## src/rtl/apb_regs_bridge.sv

```systemverilog
// ---------------------------------------------------------------------------
// apb_regs_bridge
//
// APB4 slave front end for small peripheral register banks. Each APB transfer
// is registered at its setup phase, checked for range and alignment, and
// turned into a single-cycle read or write strobe on the internal register
// bus. The register side finishes the access with reg_ready (and may flag
// reg_err). The APB response (pready/pslverr/prdata) is driven from flops.
//
// Handshake semantics (one place, applies to the whole block):
//   APB side : a setup phase (psel=1, penable=0) is only accepted in IDLE.
//              The transfer completes in the single cycle pready=1; pslverr
//              and prdata are meaningful only in that cycle. psel=0 in any
//              later phase abandons the transfer and no response is issued.
//   Reg side : reg_wr_en/reg_rd_en pulse for exactly one cycle per accepted
//              transfer. The request stays outstanding (reg_addr, reg_wdata,
//              reg_wstrb stable) until reg_ready=1 is seen in the strobe
//              cycle or a later WAIT cycle; reg_rdata/reg_err are sampled
//              only together with that reg_ready.
//
// Parameters:
//   ADDR_WD     address width in bits
//   DATA_WD     data width (8, 16 or 32); strobe width is DATA_WD/8
//   REG_SPAN    implemented bytes; paddr >= REG_SPAN gives pslverr
//   TIMEOUT_CYC WAIT-state limit, used only with APB_REGS_TIMEOUT_EN
//
// Optional build macro:
//   APB_REGS_TIMEOUT_EN  when defined, a WAIT that lasts TIMEOUT_CYC cycles
//                        without reg_ready ends with pslverr=1.
//
// Ports:
//   pclk, preset                 clock, synchronous active-high reset
//   psel, penable, pwrite,       APB request
//   paddr, pwdata, pstrb
//   prdata, pready, pslverr      APB response (registered)
//   reg_addr, reg_wdata,         internal bus request, latched at setup
//   reg_wstrb                    (reg_wstrb is 0 for reads)
//   reg_wr_en, reg_rd_en         one-cycle access strobes
//   reg_rdata, reg_ready,        internal bus completion
//   reg_err
//   dbg_state_o                  current FSM state, for observation only
// ---------------------------------------------------------------------------
module apb_regs_bridge #(
  parameter int ADDR_WD     = 12,
  parameter int DATA_WD     = 32,
  parameter int REG_SPAN    = 256,
  parameter int TIMEOUT_CYC = 16
) (
  input  logic                   pclk,
  input  logic                   preset,
  input  logic                   psel,
  input  logic                   penable,
  input  logic                   pwrite,
  input  logic [ADDR_WD-1:0]     paddr,
  input  logic [DATA_WD-1:0]     pwdata,
  input  logic [DATA_WD/8-1:0]   pstrb,
  output logic [DATA_WD-1:0]     prdata,
  output logic                   pready,
  output logic                   pslverr,
  output logic [ADDR_WD-1:0]     reg_addr,
  output logic                   reg_wr_en,
  output logic                   reg_rd_en,
  output logic [DATA_WD-1:0]     reg_wdata,
  output logic [DATA_WD/8-1:0]   reg_wstrb,
  input  logic [DATA_WD-1:0]     reg_rdata,
  input  logic                   reg_ready,
  input  logic                   reg_err,
  output logic [1:0]             dbg_state_o
);

  localparam int STRB_WD = DATA_WD / 8;

  // One extra bit so a REG_SPAN equal to 2**ADDR_WD still compares correctly.
  localparam logic [ADDR_WD:0]   SPAN       = (ADDR_WD+1)'(REG_SPAN);
  // Low address bits that must be zero for a word-aligned access; all-zero
  // mask when DATA_WD is 8, so every byte address is aligned.
  localparam logic [ADDR_WD-1:0] ALIGN_MASK = ADDR_WD'(STRB_WD - 1);

  if (!(DATA_WD == 8 || DATA_WD == 16 || DATA_WD == 32) || TIMEOUT_CYC < 1)
  begin : g_cfg_check
    $error("apb_regs_bridge: unsupported DATA_WD or TIMEOUT_CYC");
  end

  typedef enum logic [1:0] {
    S_IDLE = 2'd0,
    S_REQ  = 2'd1,
    S_WAIT = 2'd2,
    S_RESP = 2'd3
  } state_t;

  state_t               state_q, state_d;
  logic                 write_q, write_d;
  logic [ADDR_WD-1:0]   addr_q, addr_d;
  logic [DATA_WD-1:0]   wdata_q, wdata_d;
  logic [STRB_WD-1:0]   wstrb_q, wstrb_d;
  logic                 wr_en_q, wr_en_d;
  logic                 rd_en_q, rd_en_d;
  logic                 pready_q, pready_d;
  logic                 pslverr_q, pslverr_d;
  logic [DATA_WD-1:0]   prdata_q, prdata_d;

`ifdef APB_REGS_TIMEOUT_EN
  localparam int                CNT_WD   = $clog2(TIMEOUT_CYC + 1);
  localparam logic [CNT_WD-1:0] CNT_LAST = CNT_WD'(TIMEOUT_CYC - 1);
  logic [CNT_WD-1:0]            cnt_q, cnt_d;
`endif

  logic                 setup_bad;
  logic [DATA_WD-1:0]   done_rdata;

  assign setup_bad  = ({1'b0, paddr} >= SPAN) || ((paddr & ALIGN_MASK) != '0);
  // Read data is only returned for a read the register side accepted cleanly.
  assign done_rdata = (write_q || reg_err) ? '0 : reg_rdata;

  always_comb begin
    state_d   = state_q;
    write_d   = write_q;
    addr_d    = addr_q;
    wdata_d   = wdata_q;
    wstrb_d   = wstrb_q;
    wr_en_d   = 1'b0;
    rd_en_d   = 1'b0;
    pready_d  = 1'b0;
    pslverr_d = 1'b0;
    prdata_d  = '0;
`ifdef APB_REGS_TIMEOUT_EN
    cnt_d     = cnt_q;
`endif

    case (state_q)
      S_IDLE: begin
        if (psel && !penable) begin
          write_d = pwrite;
          addr_d  = paddr;
          wdata_d = pwdata;
          wstrb_d = pwrite ? pstrb : '0;
          if (setup_bad) begin
            // Rejected without touching the register bus.
            state_d   = S_RESP;
            pready_d  = 1'b1;
            pslverr_d = 1'b1;
          end else begin
            state_d = S_REQ;
            wr_en_d = pwrite;
            rd_en_d = !pwrite;
          end
        end
      end

      S_REQ: begin
        if (!psel) begin
          state_d = S_IDLE;
        end else if (reg_ready) begin
          state_d   = S_RESP;
          pready_d  = 1'b1;
          pslverr_d = reg_err;
          prdata_d  = done_rdata;
        end else begin
          state_d = S_WAIT;
`ifdef APB_REGS_TIMEOUT_EN
          cnt_d   = '0;
`endif
        end
      end

      S_WAIT: begin
        if (!psel) begin
          state_d = S_IDLE;
        end else if (reg_ready) begin
          // A completion in the final timeout cycle still wins.
          state_d   = S_RESP;
          pready_d  = 1'b1;
          pslverr_d = reg_err;
          prdata_d  = done_rdata;
`ifdef APB_REGS_TIMEOUT_EN
        end else if (cnt_q == CNT_LAST) begin
          state_d   = S_RESP;
          pready_d  = 1'b1;
          pslverr_d = 1'b1;
        end else begin
          cnt_d = cnt_q + 1'b1;
`endif
        end
      end

      S_RESP: begin
        state_d = S_IDLE;
      end

      default: begin
        state_d = S_IDLE;
      end
    endcase
  end

  always_ff @(posedge pclk) begin
    if (preset) begin
      state_q   <= S_IDLE;
      write_q   <= 1'b0;
      addr_q    <= '0;
      wdata_q   <= '0;
      wstrb_q   <= '0;
      wr_en_q   <= 1'b0;
      rd_en_q   <= 1'b0;
      pready_q  <= 1'b0;
      pslverr_q <= 1'b0;
      prdata_q  <= '0;
`ifdef APB_REGS_TIMEOUT_EN
      cnt_q     <= '0;
`endif
    end else begin
      state_q   <= state_d;
      write_q   <= write_d;
      addr_q    <= addr_d;
      wdata_q   <= wdata_d;
      wstrb_q   <= wstrb_d;
      wr_en_q   <= wr_en_d;
      rd_en_q   <= rd_en_d;
      pready_q  <= pready_d;
      pslverr_q <= pslverr_d;
      prdata_q  <= prdata_d;
`ifdef APB_REGS_TIMEOUT_EN
      cnt_q     <= cnt_d;
`endif
    end
  end

  assign prdata      = prdata_q;
  assign pready      = pready_q;
  assign pslverr     = pslverr_q;
  assign reg_addr    = addr_q;
  assign reg_wr_en   = wr_en_q;
  assign reg_rd_en   = rd_en_q;
  assign reg_wdata   = wdata_q;
  assign reg_wstrb   = wstrb_q;
  assign dbg_state_o = state_q;

endmodule

```

## config.mk

```make
export PLATFORM = ihp-sg13g2
export DESIGN_NAME = apb_regs_bridge
export DESIGN_NICKNAME = d
export VERILOG_FILES = /design/src/rtl/apb_regs_bridge.sv
export SDC_FILE = /design/constraint.sdc
export NUM_CORES = 1
export LEC_CHECK = 0
export ABC_AREA = 1
export BUFFER_PORTS_ARGS = -buffer_cell sg13g2_buf_2
export CAP_MARGIN = 20
export CORE_ASPECT_RATIO = 1.25
export CORE_MARGIN = 18
export CORE_UTILIZATION = 35
export CTS_CLUSTER_DIAMETER = 50
export DETAILED_ROUTE_END_ITERATION = 10
export PLACE_DENSITY = 0.67
export SYNTH_ARGS = -nofsm -noshare
export SYNTH_HDL_FRONTEND = slang
export SYNTH_SLANG_ARGS = --single-unit
```

## constraint.sdc

```tcl
create_clock -name pclk -period 2.2 [get_ports pclk]
set_input_delay 0.22 -clock pclk [delete_from_list [all_inputs] [get_ports pclk]]
set_output_delay 0.22 -clock pclk [all_outputs]
set_load 0.05 [all_outputs]
```

==> metrics.cfg, run 1 <==
[synth]
ys_ff_latch=87
synth_top_area_share_pct=66.66
seq_area_frac_synth_pct=66.66
synth-main-ff-cell=dfrbpq_1
synth_area_leaders=dfrbpq_1 67%, a21oi_1 6.8%, o21ai_1 6.5%
yosysMostFrequentCell=dfrbpq_1
synth_cells=321
yosys-top-cells-count=87 x dfrbpq_1, 50 x inv_1, 48 x a21oi_1
post_synth.cell_area_avg_sq_um=19.92
synth_top_cell_by_area=dfrbpq_1
yosys_warnings=1
synth_cell_types=22
synth.cell_area_sq_mm=0.006394

[layout]
area_growth_pct=45.63
diodes=0
final_nets=694
final-instance-count-excl-fill=614
drive_above_1_share_pct=36.64

[route]
vias=2762
top_layer=Metal4
vias_per_cell=4.498
drc=0
drtIter0Drc=76
drt-metal2-wl_microns=7455
avgRoutedWirePerCell_microns=23.42
wl_metal3_microns=6848
metal4_length_microns=74
drtPass1Iterations=4
drtAntennaViolNets=0
wl_microns=14380

[timing]
finalSetupViolCount=0
drv_slew=0
finalCritPeriodShare_pct=59.40
hold_viol=0
max_freq_mhz=765.3
tightest_slew_ns=0.2324
rsz0062_at_grt=no
min_period_ns=1.307
skew_ns=0.009323
relSlewSlack_pct=90.73
hold_slack_ns=0.06690
tns_ns=0
drv_fanout=1

[die]
pin_count=173
die_h_microns=187.1
rows=39
core-area_sq_mm=0.01776
dieArea_sq_mm=0.02936
initial_utilization_pct=36.00
n_tap_cell=0
die_w_microns=156.9

[global_routing]
grt_pass1_vias=3045
antenna_found_initial=0
overflow=0
grt_max_degree=17
grt_usage_pct=6.613
grt_pass1_wl_microns=21070

[critical_path]
timing.rr.start=dbg_state_o[0]
arrival_ns=1.48
worstRegToRegCells=7
setup.worst_path.start=dbg_state_o[0]
cp_data_required_time_ns=2.37
cp-end-kind=flop
worstReg2RegEnd=reg_wdata[30]
path_max_fanout=8
critical_path_class=flop to flop
cp-start-kind=flop
r2r_slack_ns=0.89

[place]
place_congestion=0.5817
dpl.cell_count=588
port-buffer-count=172
dp_hpwl_microns=12150

[power]
peakVddDrop_uv=9810
p_leak_nw=590.1
powerDensity_mw_per_mm2=481.6
power_w=0.004485

[clocking]
cts_hold_buffers=0
cts_resized=0
cts.sinks=87
cts_root_buffer=buf_8
cts_buffer_depth=2
cts.clk_slew.worst_paths_ns=0.03
cts_inserted_buffers=17
cts_setup_buffers=0
h-tree-depth=4
tritoncts=done
clk_latency_ns=0.30

[worst_hold_path]
min_from=pwrite
min_path_type=primary input to flop
whs_endpoint=reg_rd_en
whs_path_depth=2

[outcome]
violations=max-fanout violations
status=complete, but fails checks

[flow_run]
maxCapViolations=0

-- report_power, final --
group          switching [W]  internal (W)
Combinational       0.000373      0.000182
Sequential         0.0000384       0.00230
Clock               0.000493       0.00110
-- worst max-delay path, stage by stage, from the launching register on --
cell      delay [ns]
dfrbpq_1        0.22
nor2_2          0.11
nand2_1         0.20
buf_1           0.18
buf_1           0.15
buf_1           0.16
o21ai_1         0.12
a21oi_1         0.05
-- cells by family (layout without fill, tap and decap cells) --
kind of cell | Yosys count | count (layout) | synth area share [%]
compound gates | 97 | 97 | 13.85
flops | 87 | 87 | 66.66
buf+inv | 72 | 279 | 8.882
simple gates | 64 | 64 | 10.50
other cells | 1 | 87 | 0.1135
-- state kept, by name, indices dropped and copies added, names as in the netlist --
name	count
prdata	32
reg_wr_en	1
pready	1
reg_wstrb	4
reg_wdata	32
reg_rd_en	1
pslverr	1
reg_addr	12
dbg_state_o	2
write_q	1
-- layout make-up --
class / instances / area, sq um
tie: 87 / 631.4
clock inverter: 9 / 48.99
clock buffer: 17 / 749.3
timing repair buffer: 201 / 1773
fill: 1011 / 8450
sequential: 87 / 4262
inverter: 52 / 290.3
multi-input combinational: 161 / 1557
-- layer usage --
layer,vias to the layer above,track usage [%]
Metal1,1588,-
Metal2,1163,15.63
Metal3,11,11.26
Metal4,0,0
Metal5,-,0
-- through the flow --
step	utilization [%]	cell area [sq um]	setup WS [ns]
6_report	52.43	9312	0.8933
5_1_grt	52.43	9312	0.7582
4_1_cts	52.43	9312	0.8833
3_5_place_dp	47.93	8513	0.7710
3_3_place_gp	47.93	8513	0.8344
2_1_floorplan	-	7018	1.187
-- how the worst max path moves through the flow --
stage / depth (start not counted) / to / slack (ns)
after floorplan: 6 / prdata[0] / 1.19
after global placement: 9 / reg_wdata[28] / 0.83
after detailed placement: 9 / reg_wdata[30] / 0.77
after CTS: 7 / reg_wdata[30] / 0.88
after global routing: 7 / reg_wdata[30] / 0.76
final: 7 / reg_wdata[30] / 0.89
-- cells in the final DEF, fill, tap and decap left out --
cell / netlist / layout
a21oi_1: 48 / 48
nand2_1: 7 / 7
a22oi_1: 3 / 3
nor2b_1: 5 / 5
nor2_2: 2 / 2
o21ai_1: 46 / 46
dfrbpq_1: 87 / 87
nand2b_1: 1 / 1
nor4_1: 2 / 2
buf_16: 0 / 16
tiehi: 1 / 87
nor3_1: 3 / 3
nor2b_2: 30 / 30
buf_8: 4 / 1
nor2_1: 8 / 8
nand3_1: 5 / 5
inv_4: 1 / 1
nand2_2: 1 / 1
inv_1: 50 / 59
inv_2: 1 / 1
buf_1: 3 / 28
buf_2: 5 / 173
Note: power is estimated with default switching activity, not from simulation.
==> run 2, diff against run 1 <==
--- a/config.mk
+++ b/config.mk
@@ -5,7 +5,7 @@
 export SDC_FILE = /design/constraint.sdc
 export NUM_CORES = 1
 export LEC_CHECK = 0
-export ABC_AREA = 1
+export ABC_AREA = 0
 export BUFFER_PORTS_ARGS = -buffer_cell sg13g2_buf_2
 export CAP_MARGIN = 20
 export CORE_ASPECT_RATIO = 1.25
==> constraint.sdc (replaced) <==
create_clock -name pclk -period 1.3 [get_ports pclk]
set_input_delay 0.13 -clock pclk [delete_from_list [all_inputs] [get_ports pclk]]
set_output_delay 0.13 -clock pclk [all_outputs]
set_load 0.05 [all_outputs]
==> metrics.cfg, run 2 <==
[timing]
tightest_slew_ns=0.2481  ; +0.01572 ns
min_period_ns=1.177  ; -0.1297 ns
setup_ws_ns=0.1229  ; -0.7703 ns
drv_fanout=1  ; unchanged
rsz0062_at_grt=no
finalCritPeriodShare_pct=90.54  ; +31 points
finalSetupViolCount=0  ; unchanged
drv_slew=0  ; unchanged
hold_viol=0  ; unchanged
tns_ns=0  ; unchanged
relSlewSlack_pct=90.11  ; -0.63 points
skew_ns=0.009573  ; +0.0002500 ns
max_freq_mhz=849.6  ; +11%
hold_slack_ns=0.01141  ; -0.05549 ns

[route]
vias_per_cell=4.970  ; +10%
drtIter0Drc=98  ; +29%
drc=0  ; unchanged
drtAntennaViolNets=0  ; unchanged
drtPass1Iterations=4  ; unchanged
wl_microns=17150  ; +19%
avgRoutedWirePerCell_microns=25.79  ; +10%
vias=3305  ; +20%

[clocking]
cts_setup_buffers=0  ; unchanged
tritoncts=done
cts.sinks=87  ; unchanged
cts_root_buffer=buf_8
h-tree-depth=4  ; unchanged
cts_buffer_depth=2  ; unchanged
cts_inserted_buffers=17  ; unchanged
clk_latency_ns=0.30  ; about the same
cts.clk_slew.worst_paths_ns=0.03  ; about the same

[layout]
area_growth_pct=55.44
utilization_pct=55.14  ; +2.7 points
drive_above_1_share_pct=30.68  ; -6.0 points
final_nets=745  ; +7.3%
layout_common_cells=179 x buf_2, 87 x dfrbpq_1, 87 x tiehi
diodes=0  ; unchanged
final_common_cell=buf_2

[place]
place_ws_ns=0.1055  ; -0.6655 ns
port-buffer-count=172  ; unchanged
dp_hpwl_microns=12960  ; +6.7%
place_congestion=0.5246  ; -9.8%

[synth]
yosys_warnings=1  ; unchanged
synth_cells=329  ; +2.5%
synth-main-ff-cell=dfrbpq_1
yosysMostFrequentCell=dfrbpq_1
synth_area_leaders=dfrbpq_1 65%, o21ai_1 7.2%, a21oi_1 7.1%
synth.cell_area_sq_mm=0.006539  ; +2.3%
synth_cell_types=25  ; +14%
synth_top_cell_by_area=dfrbpq_1
seq_area_frac_synth_pct=65.18  ; -1.5 points
post_synth.cell_area_avg_sq_um=19.88  ; -0.22%
synth_top_area_share_pct=65.18  ; -1.5 points
yosys-top-cells-count=87 x dfrbpq_1, 52 x o21ai_1, 51 x a21oi_1
ys_ff_latch=87  ; unchanged

[global_routing]
grt_pass1_wl_microns=25050  ; +19%
grt_pass1_vias=3491  ; +15%
grt_max_degree=17  ; unchanged
grt_usage_pct=7.571  ; +0.96 points
overflow=0  ; unchanged
antenna_found_initial=0  ; unchanged

[die]
initial_utilization_pct=35.47  ; -0.53 points
die_w_microns=158.3  ; +0.87%
pin_count=173  ; unchanged
die_h_microns=188.8  ; +0.91%
dieArea_sq_mm=0.02988  ; +1.8%
n_tap_cell=0  ; unchanged
core-area_sq_mm=0.01843  ; +3.8%
rows=40  ; +2.6%

[critical_path]
r2r_slack_ns=0.12  ; -0.77 ns
cp-start-kind=flop
path_max_fanout=8  ; unchanged
arrival_ns=1.35  ; -0.13 ns
cp_data_required_time_ns=1.48  ; -0.89 ns
slowest_delay_ns=0.26  ; +0.04 ns
cp-end-kind=flop
crit_path_cell_trace=xor2_1 > and3_1 > buf_1 > buf_2 > and2_1
critical_path_class=flop to flop
slowest_stage=dfrbpq_1

[worst_hold_path]
min_path_type=primary input to flop

[power]
powerDensity_mw_per_mm2=698.7  ; +45%
p_leak_nw=593.0  ; +0.48%
power_w=0.007102  ; +58%
peakVddDrop_uv=9117  ; -7.1%

[flow_run]
maxCapViolations=0  ; unchanged

[outcome]
status=complete, but fails checks
violations=max-fanout violations

-- run 2: cell types whose count changed after synthesis, moves of 7 or more --
cell,previous run,this run
nor2_1,8,1
inv_1,50,1
nand3_1,5,48
and2_1,0,33
nor2b_2,30,0
buf_1,3,16
-- run 2: layout make-up --
class | count | area [sq um]
inverters | 1 | 5.443
clock inverters | 9 | 48.99
tie cells | 87 | 631.4
fillers | 1005 | 8270
flip-flops and latches | 87 | 4262
multi-input cells | 207 | 1925
repair buffers | 257 | 2542
clock buffers | 17 | 749.3
-- run 2: worst paths after layout --
kind / cells after the start / from / end
max: 5 / dbg_state_o[0] / prdata[3]
min: 2 / preset / reg_wdata[27]
max reg2reg: 5 / dbg_state_o[0] / prdata[3]
min reg2reg: 2 / reg_addr[2] / reg_addr[2]
-- run 2: critical path, delay by kind of cell (launching register included) --
kind          cells  cell delay, ns
xor+xnor          1            0.20
buf+inv           2            0.33
flops             1            0.26
simple gates      2            0.28
-- run 2: report_power, final --
part | switching, W | internal, W | total, W
registers | 0.0000282 | 0.00373 | 0.00376
logic | 0.000382 | 0.000250 | 0.000632
clock network | 0.000851 | 0.00186 | 0.00271
total | 0.00126 | 0.00584 | 0.00710
-- run 2: timing repair --
action | in CTS | in global routing
resized for setup | 0 | 1
endpoints found under the setup margin | 0 | 8
hold buffers | 32 | 1
endpoints found under the hold margin | 32 | 1
-- run 2: layer usage --
metal	global-route usage, %	up-vias	wire (microns)
Metal2	19.71	1474	9606
Metal1	-	1806	-
Metal5	0	-	0
Metal4	0	0	208
Metal3	11.31	25	7334
-- run 2: per-stage QoR --
step | cell area, sq um | instances
2_1_floorplan | 7163 | 415
3_3_place_gp | 8825 | 606
3_5_place_dp | 8825 | 606
4_1_cts | 10150 | 664
5_1_grt | 10160 | 665
6_report | 10160 | 665
-- run 2: cell families (layout without fill, tap and decap cells) --
logic type	Yosys count	count (layout)	share of synthesized area, %
flops	87	87	65.18
other cells	1	87	0.1110
xor+xnor	1	1	0.2220
simple gates	103	103	14.93
buf+inv	34	284	5.272
compound gates	103	103	14.29
==> run 3, diff against run 2 <==
--- a/config.mk
+++ b/config.mk
@@ -5,7 +5,7 @@
 export SDC_FILE = /design/constraint.sdc
 export NUM_CORES = 1
 export LEC_CHECK = 0
-export ABC_AREA = 0
+export ABC_AREA = 1
 export BUFFER_PORTS_ARGS = -buffer_cell sg13g2_buf_2
 export CAP_MARGIN = 20
 export CORE_ASPECT_RATIO = 1.25
==> metrics.cfg, run 3 (same netlist as run 1, synthesis figures left out) <==
[outcome]
status=complete, but fails checks
violations=max-fanout violations

[timing]
drv_fanout=1  ; unchanged
skew_ns=0.004500  ; -0.005073 ns
drv_slew=0  ; unchanged
finalCritPeriodShare_pct=87.14  ; -3.4 points
tightest_slew_ns=0.2321  ; -0.01597 ns
finalSetupViolCount=0  ; unchanged
hold_viol=0  ; unchanged
tns_ns=0  ; unchanged
relSlewSlack_pct=90.74  ; +0.64 points
min_period_ns=1.133  ; -0.04422 ns
max_freq_mhz=882.7  ; +3.9%
rsz0062_at_grt=no

[route]
drc=0  ; unchanged
vias_per_cell=4.585  ; -7.7%
wl_metal3_microns=6800  ; -7.3%
drtAntennaViolNets=0  ; unchanged
vias=2994  ; -9.4%
avgRoutedWirePerCell_microns=23.95  ; -7.1%
drt-metal2-wl_microns=8698  ; -9.5%
drtIter0Drc=113  ; +15%
metal4_length_microns=142  ; -32%
wl_microns=15640  ; -8.8%
drtPass1Iterations=4  ; unchanged

[flow_run]
maxCapViolations=0  ; unchanged

[layout]
fill_cells=955  ; -5.0%
area_growth_pct=55.25
regArea_sq_mm=0.004262  ; unchanged
diodes=0  ; unchanged
final_nets=733  ; -1.6%
layout_common_cells=177 x buf_2, 87 x dfrbpq_1, 87 x tiehi
drive_above_1_share_pct=35.22  ; +4.5 points
final_common_cell=buf_2
multi_input_area_sq_mm=0.001557  ; -19%
utilization_pct=55.89  ; +0.75 points
final-instance-count-excl-fill=653  ; -1.8%

[power]
p_leak_nw=568.7  ; -4.1%
peakVddDrop_uv=10890  ; +19%
powerDensity_mw_per_mm2=774.5  ; +11%
power_w=0.007688  ; +8.3%

[critical_path]
critPathMostFrequentCell=nand3_1
crit_path_cell_trace=nand3_1 > nand2_2 > nand3_1 > buf_2 > buf_1 > nor2b_2
cp-end-kind=flop
cp-start-kind=flop
crit_family=simple AND/OR/NAND/NOR gates
slowest_delay_ns=0.22  ; -0.04 ns
worstRegToRegCells=6  ; +1
slowest_stage=dfrbpq_1
arrival_ns=1.30  ; -0.05 ns
path_max_fanout=8  ; unchanged
cp_data_required_time_ns=1.46  ; -0.02 ns
critical_path_class=flop to flop
cp_num_buf_inv=2  ; unchanged
cp.depth=6  ; +1

[global_routing]
grt_usage_pct=7.068  ; -0.50 points
antenna_found_initial=0  ; unchanged
overflow=0  ; unchanged
grt_pass1_wl_microns=22500  ; -10%
grt_max_degree=17  ; unchanged
grt_pass1_vias=3173  ; -9.1%

[die]
n_tap_cell=0  ; unchanged
rows=39  ; -2.5%
dieArea_sq_mm=0.02936  ; -1.8%
die_w_microns=156.9  ; -0.86%
initial_utilization_pct=36.00  ; +0.53 points
die_h_microns=187.1  ; -0.90%
core-area_sq_mm=0.01776  ; -3.7%
pin_count=173  ; unchanged

[place]
port-buffer-count=172  ; unchanged
dpl.cell_count=593  ; -2.1%
dp_hpwl_microns=12280  ; -5.3%
place_congestion=0.5700  ; +8.7%

[clocking]
cts_setup_buffers=0  ; unchanged
cts_inserted_buffers=17  ; unchanged
cts.clk_slew.worst_paths_ns=0.03  ; about the same
cts_resized=0  ; unchanged
cts_buffer_depth=2  ; unchanged
tritoncts=done
cts_hold_buffers=20  ; -38%
cts_root_buffer=buf_8
clk_latency_ns=0.30  ; about the same
cts.sinks=87  ; unchanged
h-tree-depth=4  ; unchanged

[worst_hold_path]
whs_path_depth=3  ; +1
min_path_type=primary input to flop

-- run 3: path summary, 6_finish.rpt --
kind | slack, ns | startpoint | end
worst max-delay path | 0.17 | dbg_state_o[1] | prdata[19]
worst min-delay path | 0.02 | pstrb[3] | reg_wstrb[3]
worst max register to register | 0.17 | dbg_state_o[1] | prdata[19]
worst min register to register | 0.28 | reg_wdata[23] | reg_wdata[23]
-- run 3: area by class of cell --
cell class,count,area share [%]
multi-input cells,161,15.68
repair buffers,240,24.05
inverters,52,2.925
tie cells,87,6.361
flip-flops and latches,87,42.94
clock buffers,17,7.549
clock inverters,9,0.4935
-- run 3: worst reg2reg max path: cells and delay by family (launching register included) --
family / cells / stage delay (ns)
flip-flops: 1 / 0.22
AND/OR/NAND/NOR: 4 / 0.42
buffers and inverters: 2 / 0.35
-- run 3: per-layer routing --
layer   vias to the layer above  global-route usage [%]  part of all wire (%)
Metal5                        -                       0                     0
Metal4                        0                       0                  0.91
Metal3                       40                   11.16                    43
Metal2                     1280                   17.84                    56
Metal1                     1674                       -                     -
-- run 3: metrics by stage --
step | hold WS (ns) | area [sq um] | setup WS (ns)
after detailed placement | 0.2693 | 8573 | 0.1704
final | 0.01686 | 9927 | 0.1671
after global routing | 0.01474 | 9927 | 0.05791
after floorplan | 0.1907 | 7018 | 0.2874
after CTS | 0.001517 | 9698 | 0.1384
after global placement | 0.2667 | 8573 | 0.2036
-- run 3: where the power goes --
part | switching (W) | internal (W)
clock | 0.000846 | 0.00186
sequential | 0.0000655 | 0.00389
combinational | 0.000652 | 0.000372
total | 0.00156 | 0.00612
